--- config.mk ---
export PLATFORM = asap7
export DESIGN_NAME = if_fetch_stage
export DESIGN_NICKNAME = d
export VERILOG_FILES = /design/src/rtl/if_fetch_stage.sv
export SDC_FILE = /design/constraint.sdc
export NUM_CORES = 1
export LEC_CHECK = 0
export BUFFER_PORTS_ARGS = -buffer_cell BUFx2_ASAP7_75t_R
export CELL_PAD_IN_SITES_DETAIL_PLACEMENT = 0
export CELL_PAD_IN_SITES_GLOBAL_PLACEMENT = 2
export CORE_AREA = 1 1 18.1 18.3
export CORNER = WC
export DETAILED_ROUTE_END_ITERATION = 6
export DIE_AREA = 0 0 19.1 19.3
export PLACE_DENSITY = 0.86
export SYNTH_ARGS = -nofsm -noshare
export SYNTH_HDL_FRONTEND = slang
export SYNTH_SLANG_ARGS = --single-unit
--- constraint.sdc ---
# times in ps, capacitances in fF
create_clock -name clk -period 520 [get_ports clk]
set_input_delay 26 -clock clk [delete_from_list [all_inputs] [get_ports clk]]
set_output_delay 26 -clock clk [all_outputs]
set_load 3 [all_outputs]
--- src/rtl/if_fetch_stage.sv ---
// if_fetch_stage: instruction-fetch stage around an external word-addressed PC register.
//   Picks the PC register's next value (reset, branch, jump, hold or sequential),
//   drives the instruction-memory address, and captures the fetched instruction
//   into the IF/ID pipeline register. It also keeps a saturating count of the
//   bubbles it inserts.
// Ports:
//   clk, reset          rising-edge clock, synchronous active-low reset
//   pc_in / next_pc     PC register output / PC register input (combinational)
//   imem_addr/imem_data instruction memory word address / asynchronous read data
//   stall, flush        hazard hold / control squash of IF/ID
//   br_taken, br_target EX-stage taken branch and its word target
//   jump, jump_index    ID-stage jump and its 26-bit index field
//   if_id_*             registered instruction, pc+1 and valid
//   bubble_cnt          saturating count of bubbles loaded into IF/ID
module if_fetch_stage #(
    parameter int unsigned ADDR_W   = 30,
    parameter int unsigned INSTR_W  = 32,
    parameter logic [ADDR_W-1:0] RESET_PC = '0,
    parameter int unsigned CNT_W    = 16
) (
    input  logic               clk,
    input  logic               reset,
    input  logic [ADDR_W-1:0]  pc_in,
    output logic [ADDR_W-1:0]  next_pc,
    output logic [ADDR_W-1:0]  imem_addr,
    input  logic [INSTR_W-1:0] imem_data,
    input  logic               stall,
    input  logic               flush,
    input  logic               br_taken,
    input  logic [ADDR_W-1:0]  br_target,
    input  logic               jump,
    input  logic [25:0]        jump_index,
    output logic [INSTR_W-1:0] if_id_instr,
    output logic [ADDR_W-1:0]  if_id_pc_plus1,
    output logic               if_id_valid,
    output logic [CNT_W-1:0]   bubble_cnt
);

    localparam int unsigned JIDX_W = 26;

    logic [INSTR_W-1:0] r_instr;
    logic [ADDR_W-1:0]  r_pc_plus1;
    logic               r_valid;
    logic [CNT_W-1:0]   r_bubble_cnt;

    logic [ADDR_W-1:0]  w_pc_plus1;
    logic [ADDR_W-1:0]  w_jump_target;
    logic               w_jump_go;
    logic               w_load_bubble;

    // Sequential PC wraps silently at the top of the word address space.
    assign w_pc_plus1    = pc_in + ADDR_W'(1);
    // Jump keeps the region bits of the instruction now sitting in ID.
    assign w_jump_target = {r_pc_plus1[ADDR_W-1:JIDX_W], jump_index};
    // A stalled ID stage cannot act on its jump; it is presented again next cycle.
    assign w_jump_go     = jump && !stall;
    assign w_load_bubble = br_taken || flush || w_jump_go;

    assign imem_addr = pc_in;

    // Next-PC select, highest priority first.
    always_comb begin
        next_pc = w_pc_plus1;
        if (!reset) begin
            next_pc = RESET_PC;
        end else if (br_taken) begin
            next_pc = br_target;
        end else if (w_jump_go) begin
            next_pc = w_jump_target;
        end else if (stall) begin
            next_pc = pc_in;
        end
    end

    // IF/ID register and bubble counter.
    always_ff @(posedge clk) begin
        if (!reset) begin
            r_instr      <= '0;
            r_pc_plus1   <= '0;
            r_valid      <= 1'b0;
            r_bubble_cnt <= '0;
        end else if (w_load_bubble) begin
            r_instr    <= '0;
            r_pc_plus1 <= '0;
            r_valid    <= 1'b0;
            if (r_bubble_cnt != '1) begin
                r_bubble_cnt <= r_bubble_cnt + CNT_W'(1);
            end
        end else if (!stall) begin
            r_instr    <= imem_data;
            r_pc_plus1 <= w_pc_plus1;
            r_valid    <= 1'b1;
        end
    end

    assign if_id_instr    = r_instr;
    assign if_id_pc_plus1 = r_pc_plus1;
    assign if_id_valid    = r_valid;
    assign bubble_cnt     = r_bubble_cnt;

endmodule
--- asap7_excerpts/config.mk ---
# From asap7/config.mk (excerpt)
# The design's config.mk overrides what is set with ?=.
export DONT_USE_CELLS          = *x1p*_ASAP7* *xp*_ASAP7*
export DONT_USE_CELLS          += SDF* ICG*
export IO_PLACER_H             ?= M4
export IO_PLACER_V             ?= M5
export PLACE_DENSITY ?= 0.60
export MIN_ROUTING_LAYER       ?= M2
export MIN_CLK_ROUTING_LAYER   ?= M4
export MAX_ROUTING_LAYER       ?= M7
--- asap7_excerpts/tech.lef ---
# From asap7/lef/asap7_tech_1x_201209.lef (excerpt)
LAYER M1
  TYPE ROUTING ;
  DIRECTION VERTICAL ;
  PITCH 0.036 ;
  WIDTH 0.018 ;
END M1
LAYER M2
  TYPE ROUTING ;
  DIRECTION HORIZONTAL ;
  WIDTH 0.018 ;
  PITCH 0.045 0.036 ;
END M2
LAYER M3
  TYPE ROUTING ;
  DIRECTION VERTICAL ;
  PITCH 0.036 ;
  WIDTH 0.018 ;
END M3
LAYER M4
  TYPE ROUTING ;
  DIRECTION HORIZONTAL ;
  PITCH 0.048 ;
  WIDTH 0.024 ;
END M4
LAYER M5
  TYPE ROUTING ;
  DIRECTION VERTICAL ;
  PITCH 0.048 ;
  WIDTH 0.024 ;
END M5
LAYER M6
  TYPE ROUTING ;
  DIRECTION HORIZONTAL ;
  PITCH 0.064 ;
  WIDTH 0.032 ;
END M6
LAYER M7
  TYPE ROUTING ;
  DIRECTION VERTICAL ;
  PITCH 0.064 ;
  WIDTH 0.032 ;
  TYPE ROUTING ;
  DIRECTION VERTICAL ;
END M7
# From asap7/lef/asap7sc7p5t_28_R_1x_220121a.lef (excerpt)
SITE asap7sc7p5t
  CLASS CORE ;
  SIZE 0.054 BY 0.270 ;
END asap7sc7p5t
--- asap7_excerpts/setRC.tcl ---
# From asap7/setRC.tcl (excerpt)
# Resistance in kohm and capacitance in fF, per um of wire. Final timing uses extracted values instead.
set_layer_rc -layer M2 -resistance 4.62311E-02 -capacitance 1.84542E-01
set_layer_rc -layer M3 -resistance 3.63251E-02 -capacitance 1.53955E-01
set_layer_rc -layer M4 -resistance 2.03083E-02 -capacitance 1.89434E-01
set_layer_rc -layer M5 -resistance 1.93005E-02 -capacitance 1.71593E-01
set_layer_rc -layer M6 -resistance 1.18619E-02 -capacitance 1.76146E-01
set_layer_rc -layer M7 -resistance 1.25311E-02 -capacitance 1.47030E-01
set_wire_rc -signal -resistance 3.23151E-02 -capacitance 1.73323E-01
set_wire_rc -clock -resistance 5.13971E-02 -capacitance 1.44549E-01
--- asap7_excerpts/cells.lib ---
/* Excerpt of the cell library that the flow read, with its values unchanged. It holds, for a
   selection of cell families, the type with the most total area after synthesis of the first run.
   It also covers part of the worst setup path after layout of the first run. Delay tables are given
   for some arcs of that path, cut to the rows and columns near its slews and loads. Further tables
   are examples, with their first few index points only. Units and nominal conditions, the same in
   each file, are given once. Other cells, attributes and tables are omitted. */
/* asap7/lib/NLDM/asap7sc7p5t_INVBUF_RVT_SS_nldm_220122.lib.gz */
library (asap7sc7p5t_INVBUF_RVT_SS_nldm_211120) {
  delay_model : table_lookup;
  capacitive_load_unit (1,ff);
  leakage_power_unit : "1pW";
  time_unit : "1ps";
  voltage_unit : "1V";
  input_threshold_pct_fall : 50;
  input_threshold_pct_rise : 50;
  nom_temperature : 100;
  nom_voltage : 0.63;
  output_threshold_pct_fall : 50;
  output_threshold_pct_rise : 50;
  slew_lower_threshold_pct_fall : 10;
  slew_lower_threshold_pct_rise : 10;
  slew_upper_threshold_pct_fall : 90;
  slew_upper_threshold_pct_rise : 90;
  operating_conditions (PVT_0P63V_100C) {
    process : 1;
    temperature : 100;
    voltage : 0.63;
  }
  power_lut_template (power_template_7x7_x1) {
    variable_1 : input_transition_time;
    variable_2 : total_output_net_capacitance;
  }
  cell (BUFx2_ASAP7_75t_R) {
    area : 0.0729;
    leakage_power () {
      value : 1885.9;
    }
    pin (Y) {
      direction : output;
      function : "A";
      internal_power () {
        related_pin : "A";
        rise_power (power_template_7x7_x1) {
          index_1 ("5, 10");
          index_2 ("1.44, 2.88");
          values ( \
            "0.136934, 0.143171", \
            "0.135041, 0.141069" \
          );
        }
      }
    }
    pin (A) {
      direction : input;
      capacitance : 0.5065;
    }
  }
  cell (INVx1_ASAP7_75t_R) {
    area : 0.04374;
    leakage_power () {
      value : 707.158;
    }
    pin (Y) {
      direction : output;
      function : "!A";
    }
    pin (A) {
      direction : input;
      capacitance : 0.578766;
    }
  }
}
/* asap7/lib/NLDM/asap7sc7p5t_OA_RVT_SS_nldm_211120.lib.gz */
library (asap7sc7p5t_OA_RVT_SS_nldm_211120) {
  cell (OA211x2_ASAP7_75t_R) {
    area : 0.11664;
    leakage_power () {
      value : 2244.72;
    }
    pin (Y) {
      direction : output;
      function : "(A1 * B * C) + (A2 * B * C)";
    }
    pin (A1) {
      direction : input;
      capacitance : 0.452518;
    }
    pin (A2) {
      direction : input;
      capacitance : 0.481403;
    }
    pin (B) {
      direction : input;
      capacitance : 0.364942;
    }
    pin (C) {
      direction : input;
      capacitance : 0.375156;
    }
  }
}
/* asap7/lib/NLDM/asap7sc7p5t_SEQ_RVT_SS_nldm_220123.lib */
library (asap7sc7p5t_SEQ_RVT_SS_nldm_220123) {
  lu_table_template (delay_template_7x7) {
    variable_1 : input_net_transition;
    variable_2 : total_output_net_capacitance;
  }
  power_lut_template (passive_power_template_7x1) {
    variable_1 : input_transition_time;
  }
  cell (DFFHQNx1_ASAP7_75t_R) {
    area : 0.2916;
    leakage_power () {
      value : 3148.24;
    }
    pin (QN) {
      direction : output;
      function : "IQN";
      timing () {
        related_pin : "CLK";
        timing_sense : non_unate;
        timing_type : rising_edge;
        cell_fall (delay_template_7x7) {
          index_1 ("40, 80");
          index_2 ("2.88, 5.76");
          values ( \
            "102.591, 121.647", \
            "113.216, 132.27" \
          );
        }
      }
    }
    pin (CLK) {
      direction : input;
      capacitance : 0.446638;
      internal_power () {
        when : "(!D * !QN)";
        fall_power (passive_power_template_7x1) {
          index_1 ("5, 10");
          values ( \
            "0.451302, 0.449199" \
          );
        }
      }
    }
    pin (D) {
      direction : input;
      capacitance : 0.524726;
    }
    ff (IQN,IQNN) {
      clocked_on : "CLK";
      next_state : "!D";
    }
  }
}
/* asap7/lib/NLDM/asap7sc7p5t_SIMPLE_RVT_SS_nldm_211120.lib.gz */
library (asap7sc7p5t_SIMPLE_RVT_SS_nldm_211120) {
  lu_table_template (delay_template_7x7_x1) {
    variable_1 : input_net_transition;
    variable_2 : total_output_net_capacitance;
  }
  cell (AND3x1_ASAP7_75t_R) {
    area : 0.08748;
    pin (Y) {
      direction : output;
      function : "(A * B * C)";
      timing () {
        related_pin : "B";
        timing_sense : positive_unate;
        timing_type : combinational;
        cell_rise (delay_template_7x7_x1) {
          index_1 ("10, 20");
          index_2 ("0.72, 1.44");
          values ( \
            "34.9345, 40.8306", \
            "37.3614, 43.2361" \
          );
        }
      }
    }
    pin (A) {
      direction : input;
      capacitance : 0.548668;
    }
    pin (B) {
      direction : input;
      capacitance : 0.511133;
    }
    pin (C) {
      direction : input;
      capacitance : 0.510343;
    }
  }
  cell (NAND2x1_ASAP7_75t_R) {
    area : 0.08748;
    pin (Y) {
      direction : output;
      function : "(!A) + (!B)";
      timing () {
        related_pin : "B";
        timing_sense : negative_unate;
        timing_type : combinational;
        cell_rise (delay_template_7x7_x1) {
          index_1 ("20, 40, 80");
          index_2 ("5.76, 11.52");
          values ( \
            "50.5575, 87.4359", \
            "57.8283, 94.6082", \
            "72.7843, 109.539" \
          );
        }
      }
    }
    pin (A) {
      direction : input;
      capacitance : 0.924899;
    }
    pin (B) {
      direction : input;
      capacitance : 0.924444;
    }
  }
  cell (OR3x1_ASAP7_75t_R) {
    area : 0.08748;
    pin (Y) {
      direction : output;
      function : "(A) + (B) + (C)";
      timing () {
        related_pin : "C";
        timing_sense : positive_unate;
        timing_type : combinational;
        cell_rise (delay_template_7x7_x1) {
          index_1 ("80, 160");
          index_2 ("0.72, 1.44");
          values ( \
            "40.4234, 45.4454", \
            "51.9937, 57.2355" \
          );
        }
      }
    }
    pin (A) {
      direction : input;
      capacitance : 0.549179;
    }
    pin (B) {
      direction : input;
      capacitance : 0.510903;
    }
    pin (C) {
      direction : input;
      capacitance : 0.511424;
    }
  }
  cell (OR4x2_ASAP7_75t_R) {
    area : 0.11664;
    pin (Y) {
      direction : output;
      function : "(A) + (B) + (C) + (D)";
      timing () {
        related_pin : "B";
        timing_sense : positive_unate;
        timing_type : combinational;
        cell_fall (delay_template_7x7_x1) {
          index_1 ("20, 40, 80");
          index_2 ("2.88, 5.76");
          values ( \
            "77.3564, 88.7897", \
            "81.2867, 92.6951", \
            "89.7915, 101.132" \
          );
        }
      }
    }
    pin (A) {
      direction : input;
      capacitance : 0.552405;
    }
    pin (B) {
      direction : input;
      capacitance : 0.507768;
    }
    pin (C) {
      direction : input;
      capacitance : 0.505396;
    }
    pin (D) {
      direction : input;
      capacitance : 0.523285;
    }
  }
  cell (OR5x1_ASAP7_75t_R) {
    area : 0.11664;
    pin (Y) {
      direction : output;
      function : "(A) + (B) + (C) + (D) + (E)";
      timing () {
        related_pin : "D";
        timing_sense : positive_unate;
        timing_type : combinational;
        cell_fall (delay_template_7x7_x1) {
          index_1 ("20, 40, 80");
          index_2 ("2.88, 5.76");
          values ( \
            "90.896, 108.955", \
            "94.1743, 112.245", \
            "99.8168, 117.873" \
          );
        }
      }
    }
    pin (A) {
      direction : input;
      capacitance : 0.483058;
    }
    pin (B) {
      direction : input;
      capacitance : 0.434739;
    }
    pin (C) {
      direction : input;
      capacitance : 0.433194;
    }
    pin (D) {
      direction : input;
      capacitance : 0.434474;
    }
    pin (E) {
      direction : input;
      capacitance : 0.47167;
    }
  }
}
[Cells and area after synthesis of the first run, for the excerpt's cell types]
Cells by type
  DFFHQNx1: number 79, area 23.036 um2
  BUFx2: number 150, area 10.935 um2
  OA211x2: number 82, area 9.564 um2
  INVx1: number 103, area 4.505 um2
  NAND2x1: number 30, area 2.624 um2
  AND3x1: number 25, area 2.187 um2
  OR3x1: number 18, area 1.575 um2
  OR5x1: number 5, area 0.583 um2
  OR4x2: number 1, area 0.117 um2
  other types (27): number 273, area 31.099 um2
  all cells: number 766, area 86.226 um2

[Cell delays on the worst setup path of the routed design of the first run]
With extracted wires. A load is pins plus wire; the timer also models wire resistance, so a delay can differ from the table's value at that load.
Launch
  path kind: register to register
  clock arrival at the launching flip-flop: 97.2 ps
Arc by arc
  DFFHQNx1: timing arc CLK->QN, transitions rise->fall, wire delay to the input 0.0 ps, input slew 42.6 ps, fanout 4, load capacitance 3.00 fF, arc delay 104.0 ps, output arrival 201.2 ps
  OR5x1: timing arc D->Y, transitions fall->fall, wire delay to the input 0.2 ps, input slew 56.4 ps, fanout 5, load capacitance 3.67 fF, arc delay 101.2 ps, output arrival 302.5 ps
  OR4x2: timing arc B->Y, transitions fall->fall, wire delay to the input 0.5 ps, input slew 58.8 ps, fanout 4, load capacitance 3.25 fF, arc delay 86.7 ps, output arrival 389.7 ps
  NAND2x1: timing arc B->Y, transitions fall->rise, wire delay to the input 0.2 ps, input slew 38.1 ps, fanout 11, load capacitance 8.80 fF, arc delay 76.0 ps, output arrival 465.9 ps
  OR3x1: timing arc C->Y, transitions rise->rise, wire delay to the input 0.3 ps, input slew 141.8 ps, fanout 1, load capacitance 0.64 fF, arc delay 48.8 ps, output arrival 515.0 ps
  AND3x1: timing arc B->Y, transitions rise->rise, wire delay to the input 0.0 ps, input slew 17.7 ps, fanout 1, load capacitance 0.60 fF, arc delay 35.9 ps, output arrival 550.9 ps
At the end point
  arrival time: 550.9 ps
  required time: 598.9 ps
  setup slack: 48.0 ps

==> impl_metrics.py, run 1 <==
metrics = {
    "setup_path": {
        "endpoint": "bubble_cnt[11]",
        "cp_cell_sequence": "OR5x1 -> OR4x2 -> NAND2x1 -> OR3x1 -> AND3x1",
        "crit_required_ps": 599,
        "cpPeakStageDelay_ps": 104,
        "crit_family": "simple AND/OR/NAND/NOR gates",
        "worstPathMaxFanout": 11,
        "r2r_start": "bubble_cnt[3]",
        "start_kind": "flop",
        "crit_path_end_kind": "flop",
        "arrival_ps": 551,
        "crit_buf_inv": 0,
        "worstSetupPathType": "flop to flop",
        "crit_slowest_cell": "DFFHQNx1",
        "crit_start": "bubble_cnt[3]",
        "regToRegSetupSlack_ps": 48,
        "crit_cells": 5,
        "r2r_cells": 5,
        "reg2reg_to": "bubble_cnt[11]",
    },
    "layout": {
        "stdcell_count": 1057,
        "fin_nets": 1050,
        "syn2layout_area_growth_pct": 19.7,
        "drive_gt1_share_pct": 59.5,
        "diodes": 0,
    },
    "min_path": {
        "hold_start": "pc_in[17]",
        "min_path_type": "input port to flop",
    },
    "power_and_ir_drop": {
        "leakage_nw": 1290,
        "power_frac_seq_pct": 42.5,
        "combPwrFrac_pct": 27.9,
        "vdd_drop_max_mv": 0.905,
        "internal_power_w": 0.000230,
        "power_switching_w": 0.000113,
        "power_density_nw_per_um2": 3330,
        "pwr-share-clk_pct": 29.6,
        "swShare_pct": 32.8,
    },
    "yosys": {
        "syn_avg_cell_area_um2": 0.113,
        "synthArstFlopShare_pct": 0,
        "synth_top_area_cell": "DFFHQNx1",
        "yosys-top-cells-area": "DFFHQNx1 (27%), BUFx2 (13%), OA211x2 (11%)",
        "synth_cells": 766,
        "yosys_most_used_dff": "DFFHQNx1",
        "ys_seq_elements": 79,
        "synth_compound_area_share_pct": 27.7,
        "yosys_warnings": 1,
        "synthXorXnorAreaFrac_pct": 4.50,
        "synth_commonest_cells": "BUFx2 (150), INVx1 (103), OA211x2 (82)",
        "synthSimpleGateAreaFrac_pct": 21.4,
        "synth_comb_area_leader": "compound AO/OA/AOI/OAI gates",
        "synth.distinct_cells": 36,
        "syn-cell-area_um2": 86.2,
        "synth_fa_ha_area_share_pct": 0,
        "synth_most_common_cell": "BUFx2",
        "synth_seq_area_share_pct": 26.7,
        "yosysTopAreaCellShare_pct": 26.7,
        "syn_nets": 890,
    },
    "global_route": {
        "grt_pass1_wl_mm": 3.73,
        "gr-total-overflow": 0,
        "grt_pass1_vias": 6878,
        "grt.total_usage_pct": 8.20,
        "grt_max_degree": 67,
    },
    "clock_network": {
        "path_clk_slew_ps": 45,
        "cts_buffers": 9,
        "insertion_delay_ps": 100,
        "cts_tree": "built",
        "cts_setup_buffers": 0,
        "h-tree-depth": 3,
        "root_buffer": "BUFx4",
        "clk_path_buf_depth": 2,
        "cts_sinks": 79,
    },
    "sta": {
        "timing.final.crit_share_pct": 90.8,
        "slew_headroom_pct": 34.6,
        "slew_violations": 0,
        "tns_ps": 0,
        "setup_viol": 0,
        "rsz0062_at_grt": "no",
        "period_needed_ps": 472,
        "hold_viol": 0,
        "fmax_ghz": 2.12,
        "tightest_slew_ps": 209,
        "fin_skew_ps": 7.67,
    },
    "route": {
        "first_pass_iters": 4,
        "m4_length_um": 273,
        "drcViolationCount": 0,
        "wire_per_inst_um": 2.43,
        "drt-m2-wl_mm": 1.04,
        "ant_nets": 0,
        "wl_m3_mm": 1.10,
        "drt-total-wl_mm": 2.57,
        "vias": 7390,
        "first_iter_violations": 185,
        "via_per_inst": 6.99,
    },
    "outcome": {
        "status": "finished, final reports clean",
    },
    "place": {
        "placed_cells": 1006,
        "portBuffers": 262,
        "gp_congestion": 0.547,
        "dp.final_hpwl_mm": 1.93,
    },
    "run": {
        "maxCapViolations": 0,
    },
    "floorplan": {
        "dieArea_um2": 369,
        "die_h_um": 19.3,
        "num_rows": 63,
        "io_pins": 263,
        "start_util_pct": 29.7,
        "die_x_um": 19.1,
        "core_area_um2": 290,
    },
}
-- stage by stage --
| stage | setup slack [ps] | utilization, % | instance area [um2] | hold slack [ps] | total power, W |
|---|---|---|---|---|---|
| after floorplan | 66.8 | - | 86.2 | 51.4 | 0.000220 |
| after global placement | 54.1 | 33.8 | 98.0 | 82.8 | 0.000245 |
| after detailed placement | 49.8 | 33.8 | 98.0 | 84.1 | 0.000245 |
| after CTS | 47.1 | 35.5 | 103 | 0.222 | 0.000347 |
| after global routing | 37.2 | 35.6 | 103 | 1.05 | 0.000357 |
| final | 48.0 | 35.6 | 103 | 5.68 | 0.000344 |
-- cell families (layout without fill, tap and decap cells) --
group | Yosys count | after routing
buf+inv | 268 | 433
flops | 79 | 79
xor+xnor | 24 | 24
compound gates | 204 | 204
simple gates | 191 | 191
-- worst min-delay path by stage --
stage	end	slack, ps	depth (start not counted)
2_1_floorplan	if_id_pc_plus1[17]	51	2
3_3_place_gp	bubble_cnt[15]	83	1
3_5_place_dp	bubble_cnt[15]	84	1
4_1_cts	if_id_instr[24]	0.2	3
5_1_grt	if_id_pc_plus1[17]	1	4
6_report	if_id_pc_plus1[17]	6	4
-- layout make-up --
cell class,instances,area [um2]
clock buffers,10,1.12
inverters,103,4.55
multi-input cells,419,46.2
flip-flops and latches,79,23.0
fillers,1463,187
clock inverters,6,1.55
well taps,126,3.67
repair buffers,314,23.1
-- timing repair --
action | in CTS | in global routing
endpoints found under the hold margin | 33 | 2
resized for setup | 0 | 0
hold buffers | 33 | 2
-- cells in the final DEF (no fill, tap or decap), types with 4 or more instances in the layout --
| cell | count |
|---|---|
| NAND2x1 | 30 |
| BUFx4 | 10 |
| OA211x2 | 82 |
| OA21x2 | 51 |
| AND2x2 | 17 |
| AND4x1 | 19 |
| NOR2x1 | 16 |
| OR3x1 | 18 |
| INVx1 | 102 |
| AND3x1 | 25 |
| NAND3x1 | 6 |
| OR5x1 | 5 |
| XNOR2x2 | 12 |
| AOI21x1 | 13 |
| DFFHQNx1 | 79 |
| AO221x1 | 21 |
| AO21x1 | 11 |
| AND5x1 | 5 |
| OR2x2 | 40 |
| XOR2x2 | 10 |
| BUFx2 | 308 |
| OAI21x1 | 15 |
| OR4x1 | 4 |
-- registers in the layout, summed over array words and instances (netlist names) --
signal          cells
if_id_instr        32
if_id_valid         1
if_id_pc_plus1     30
bubble_cnt         16
-- per-layer routing --
layer	part of all wire [%]	up-vias	global-route usage, %
M3	43	472	14.7
M4	11	140	3.39
M7	0	-	0
M5	5.9	0	3.09
M2	41	3948	19.2
M1	-	2830	-
M6	0	0	0
-- power groups by stage --
stage          clock (W)  combinational, W  sequential [W]
2_1_floorplan          0         0.0000679        0.000152
3_3_place_gp           0         0.0000929        0.000152
3_5_place_dp           0         0.0000929        0.000152
4_1_cts         0.000105         0.0000965        0.000146
5_1_grt         0.000110          0.000101        0.000146
6_report        0.000102         0.0000962        0.000146
-- worst register-to-register path: cells and delay by family, from the launching register on --
kind | cells | stage delay [ps]
DFF | 1 | 104
and+or+nand+nor | 5 | 350
No activity file was read; power rests on OpenSTA's default activity.
==> run 2, diff against run 1 <==
--- a/config.mk
+++ b/config.mk
@@ -13,6 +13,7 @@
 export DETAILED_ROUTE_END_ITERATION = 6
 export DIE_AREA = 0 0 19.1 19.3
 export PLACE_DENSITY = 0.86
+export REMOVE_ABC_BUFFERS = 1
 export SYNTH_ARGS = -nofsm -noshare
 export SYNTH_HDL_FRONTEND = slang
 export SYNTH_SLANG_ARGS = --single-unit
==> impl_metrics.py, run 2 (synthesis gave the netlist of run 1 again) <==
metrics = {
    "route": {
        "wire_per_inst_um": 2.47,
        "vias": 7417,
        "via_per_inst": 7.04,
        "drcViolationCount": 0,
        "ant_nets": 0,
        "drt-total-wl_mm": 2.60,
        "first_iter_violations": 158,
        "first_pass_iters": 4,
    },
    "sta": {
        "tightest_slew_ps": 189,
        "hold_ws_ps": 7.53,
        "period_needed_ps": 472,
        "setup_viol": 0,
        "fmax_ghz": 2.12,
        "slew_violations": 0,
        "hold_viol": 0,
        "fin_skew_ps": 5.49,
        "slew_headroom_pct": 40.9,
        "timing.final.crit_share_pct": 90.8,
        "rsz0062_at_grt": "no",
    },
    "layout": {
        "n_fill_cell": 1500,
        "fin_nets": 1047,
        "fin_util_pct": 35.3,
        "final_common_cell": "BUFx2",
        "mostFrequentLayoutCells": "BUFx2 (306), INVx1 (101), OA211x2 (82)",
        "diodes": 0,
        "largest_reg_flops": 32,
        "syn2layout_area_growth_pct": 18.7,
        "fin_area_um2": 102,
        "drive_gt1_share_pct": 59.4,
        "stdcell_count": 1053,
    },
    "outcome": {
        "status": "finished, final reports clean",
    },
    "clock_network": {
        "root_buffer": "BUFx4",
        "cts_sinks": 79,
        "path_clk_slew_ps": 39,
        "cts_buffers": 9,
        "clk_path_buf_depth": 2,
        "h-tree-depth": 3,
        "ctsResizeCount": 0,
        "cts_tree": "built",
        "insertion_delay_ps": 95,
    },
    "global_route": {
        "grt_pass1_vias": 6714,
        "grt_pass1_wl_mm": 3.76,
        "grt_max_degree": 71,
        "grt.total_usage_pct": 8.27,
        "gr-total-overflow": 0,
    },
    "min_path": {
        "hold_start": "pc_in[24]",
        "min_path_type": "input port to flop",
        "hold_depth": 3,
        "holdPathEnd": "if_id_pc_plus1[24]",
    },
    "run": {
        "maxCapViolations": 0,
    },
    "setup_path": {
        "reg2reg_to": "bubble_cnt[11]",
        "worstPathMaxFanout": 9,
        "crit_path_end_kind": "output pin",
        "cp_common_cell": "BUFx2",
        "arrival_ps": 446,
        "cp_cell_sequence": "BUFx2 -> AND4x1 -> AND3x1 -> BUFx2 -> AND3x1 -> OA21x2 -> OA21x2 -> BUFx2",
        "crit_buf_inv": 3,
        "crit_slowest_cell": "AND3x1",
        "crit_family": "simple AND/OR/NAND/NOR gates",
        "crit_required_ps": 494,
        "start_kind": "input port",
        "crit_cells": 8,
        "r2r_cells": 5,
        "worstSetupPathType": "input port to output pin",
        "cpPeakStageDelay_ps": 88,
        "regToRegSetupSlack_ps": 49,
        "r2r_start": "bubble_cnt[3]",
        "crit_start": "pc_in[1]",
    },
    "power_and_ir_drop": {
        "power_density_nw_per_um2": 3360,
        "power_w": 0.000344,
        "vdd_drop_max_mv": 0.971,
        "leakage_nw": 1290,
    },
    "floorplan": {
        "num_rows": 63,
        "dieArea_um2": 369,
        "start_util_pct": 29.7,
        "core_area_um2": 290,
        "io_pins": 263,
        "die_h_um": 19.3,
        "die_x_um": 19.1,
    },
    "place": {
        "placed_area_um2": 98.3,
        "placed_cells": 1008,
        "gp_congestion": 0.547,
        "dp.final_hpwl_mm": 1.96,
        "portBuffers": 262,
    },
}
[run 2: cell count changes in the layout (fill, tap and decap cells not counted), sizes merged]
cell,change
CKINVDC,-4
BUF,+1
INV,-1
[run 2: repair_timing]
| action | CTS | global route |
|---|---|---|
| setup buffers | 0 | 0 |
| hold endpoints to repair | 1 | 29 |
| hold buffers | 1 | 29 |
[run 2: worst max path at each step]
stage	end	slack, ps
4_1_cts	bubble_cnt[11]	43
5_1_grt	bubble_cnt[11]	31
3_3_place_gp	next_pc[11]	46
2_1_floorplan	if_id_pc_plus1[10]	-96
6_report	next_pc[23]	48
3_5_place_dp	bubble_cnt[11]	46
[run 2: worst min-delay path, delay by kind of cell]
| family | cells | cell delay, ps |
|---|---|---|
| buffers and inverters | 1 | 33 |
| AOI/OAI and AO/OA | 1 | 48 |
| xor gates and xnor gates | 1 | 19 |
[run 2: area by class of cell]
class	count	area (um2)	share of cell area, %
multi-input cells	419	46.2	45.2
well taps	126	3.67	3.59
inverters	103	4.56	4.46
clock inverters	1	0.0729	0.0712
clock buffers	14	1.82	1.78
flip-flops and latches	79	23.0	22.5
repair buffers	311	22.9	22.4
[run 2: metrics by stage]
stage,setup WS [ps],setup TNS [ps]
global placement,46.0,0
finish,47.8,0
global route,31.5,0
detailed placement,46.0,0
floorplan,-95.9,-6697
CTS,43.3,0
[run 2: per-layer routing]
layer,track usage [%],wire length (um),vias up,share of wire (%)
M1,-,-,2824,-
M7,0,0,-,0
M4,3.05,217,181,8.3
M2,18.4,1050,3941,40
M6,0,0,0,0
M3,15.5,1150,471,44
M5,3.72,188,0,7.2
[run 2: power by group]
| part | internal [W] | switching [W] |
|---|---|---|
| clock | 0.0000509 | 0.0000511 |
| sequential | 0.000145 | 0.00000153 |
| combinational | 0.0000467 | 0.0000480 |
| total | 0.000242 | 0.000101 |
==> run 3, diff against run 2 <==
--- a/config.mk
+++ b/config.mk
@@ -12,7 +12,7 @@
 export CORNER = WC
 export DETAILED_ROUTE_END_ITERATION = 6
 export DIE_AREA = 0 0 19.1 19.3
-export PLACE_DENSITY = 0.86
+export PLACE_DENSITY_LB_ADDON = 0.1
 export REMOVE_ABC_BUFFERS = 1
 export SYNTH_ARGS = -nofsm -noshare
 export SYNTH_HDL_FRONTEND = slang
==> impl_metrics.py, run 3 (synthesis gave the netlist of run 1 again) <==
metrics = {
    "outcome": {
        "status": "finished, final reports clean",
    },
    "setup_path": {
        "crit_family": "buffers and inverters",
        "worstPathMaxFanout": 95,
        "crit_required_ps": 494,
        "worstSetupPathType": "input port to output pin",
        "arrival_ps": 465,
        "crit_slowest_cell": "NOR2x1",
        "cp_cell_sequence": "BUFx4 -> BUFx6f -> NOR2x1 -> AO21x1 -> OA211x2 -> BUFx2",
        "cpPeakStageDelay_ps": 139,
        "crit_path_end_kind": "output pin",
        "start_kind": "input port",
        "crit_buf_inv": 3,
    },
    "layout": {
        "mostFrequentLayoutCells": "BUFx2 (302), INVx1 (101), OA211x2 (82)",
        "fin_nets": 1046,
        "largest_reg_flops": 32,
        "drive_gt1_share_pct": 59.4,
        "stdcell_count": 1053,
        "syn2layout_area_growth_pct": 19.5,
        "diodes": 0,
        "final_common_cell": "BUFx2",
    },
    "floorplan": {
        "num_rows": 63,
        "start_util_pct": 29.7,
        "dieArea_um2": 369,
        "core_area_um2": 290,
        "die_h_um": 19.3,
        "die_x_um": 19.1,
        "io_pins": 263,
    },
    "sta": {
        "fin_skew_ps": 7.14,
        "rsz0062_at_grt": "no",
        "slew_headroom_pct": 33.9,
        "hold_viol": 0,
        "slew_violations": 0,
        "timing.final.crit_share_pct": 94.4,
        "setup_viol": 0,
        "period_needed_ps": 491,
        "fin_ws_ps": 29.3,
        "tightest_slew_ps": 212,
        "fmax_ghz": 2.04,
    },
    "power_and_ir_drop": {
        "power_frac_seq_pct": 40.4,
        "power_switching_w": 0.000109,
        "swShare_pct": 30.2,
        "leakage_nw": 1300,
        "vdd_drop_max_mv": 1.57,
        "internal_power_w": 0.000251,
        "pwr-share-clk_pct": 33.1,
        "combPwrFrac_pct": 26.5,
        "power_density_nw_per_um2": 3510,
    },
    "place": {
        "gp_congestion": 0.538,
        "placed_cells": 1006,
        "place_ws_ps": 22.0,
        "portBuffers": 262,
        "dp.final_hpwl_mm": 1.95,
    },
    "global_route": {
        "grt_pass1_wl_mm": 3.85,
        "busiest_layer": "M2",
        "grt_use_m3_pct": 16.2,
        "grt.total_usage_pct": 8.45,
        "gr-total-overflow": 0,
        "grt_max_degree": 96,
        "grt_pass1_vias": 6961,
        "gr-usage-m2_pct": 18.4,
        "gr-usage-m4_pct": 3.50,
    },
    "clock_network": {
        "cts_buffers": 9,
        "path_clk_slew_ps": 41,
        "h-tree-depth": 3,
        "cts_sinks": 79,
        "cts_setup_buffers": 0,
        "cts_tree": "built",
        "clk_path_buf_depth": 2,
        "insertion_delay_ps": 97,
        "root_buffer": "BUFx4",
    },
    "route": {
        "m4_length_um": 226,
        "drt-total-wl_mm": 2.61,
        "ant_nets": 0,
        "via_per_inst": 6.84,
        "first_iter_violations": 151,
        "drcViolationCount": 0,
        "drt-m2-wl_mm": 1.05,
        "wl_m3_mm": 1.18,
        "vias": 7200,
        "first_pass_iters": 4,
        "wire_per_inst_um": 2.48,
    },
    "min_path": {
        "min_path_type": "input port to flop",
    },
    "run": {
        "maxCapViolations": 0,
    },
}
[run 3: routing by layer]
| layer | share of wire (%) | vias to the layer above |
|---|---|---|
| M1 | - | 2822 |
| M2 | 40 | 3775 |
| M3 | 45 | 442 |
| M4 | 8.6 | 161 |
| M5 | 6.1 | 0 |
| M6 | 0 | 0 |
| M7 | 0 | - |
[run 3: cell type report]
| type | instances | area, um2 |
|---|---|---|
| clock inverters | 5 | 0.729 |
| flip-flops and latches | 79 | 23.0 |
| repair buffers | 310 | 23.0 |
| inverters | 103 | 4.56 |
| well taps | 126 | 3.67 |
| fillers | 1560 | 187 |
| multi-input cells | 419 | 46.2 |
| clock buffers | 11 | 1.79 |
[run 3: what timing repair did]
item / 4_1_cts / 5_1_grt
hold buffers: 17 / 14
setup endpoints to repair: 0 / 0
endpoints found under the hold margin: 17 / 14
gates resized for setup: 0 / 0
[run 3: metrics by stage]
stage / hold slack, ps / total power (W) / cell area [um2] / setup TNS (ps) / util (%)
2_1_floorplan: 28.9 / 0.000200 / 73.8 / -6697 / -
3_3_place_gp: 84.4 / 0.000246 / 98.2 / 0 / 33.8
3_5_place_dp: 85.0 / 0.000246 / 98.2 / 0 / 33.8
4_1_cts: 0.152 / 0.000364 / 102 / 0 / 35.1
5_1_grt: 0.0870 / 0.000374 / 103 / 0 / 35.5
6_report: 5.83 / 0.000362 / 103 / 0 / 35.5
[run 3: power by group through the flow]
stage                     logic (W)  registers [W]  clock network, W
after floorplan           0.0000478       0.000152                 0
after global placement    0.0000937       0.000152                 0
after detailed placement  0.0000936       0.000152                 0
after CTS                 0.0000956       0.000146          0.000122
after global routing       0.000101       0.000146          0.000127
final                     0.0000958       0.000146          0.000120
[run 3: worst register-to-register path, delay by kind of cell, from the launching register on]
family	cells	stage delay, ps
and+or+nand+nor	5	352
DFF	1	106
[run 3: worst paths after layout]
path	from	end	slack [ps]	depth (start not counted)
worst max register to register	bubble_cnt[3]	bubble_cnt[11]	42	5
worst min register to register	bubble_cnt[8]	bubble_cnt[8]	85	1
worst min-delay path	pc_in[18]	if_id_pc_plus1[18]	6	3
worst max-delay path	stall	next_pc[11]	29	6
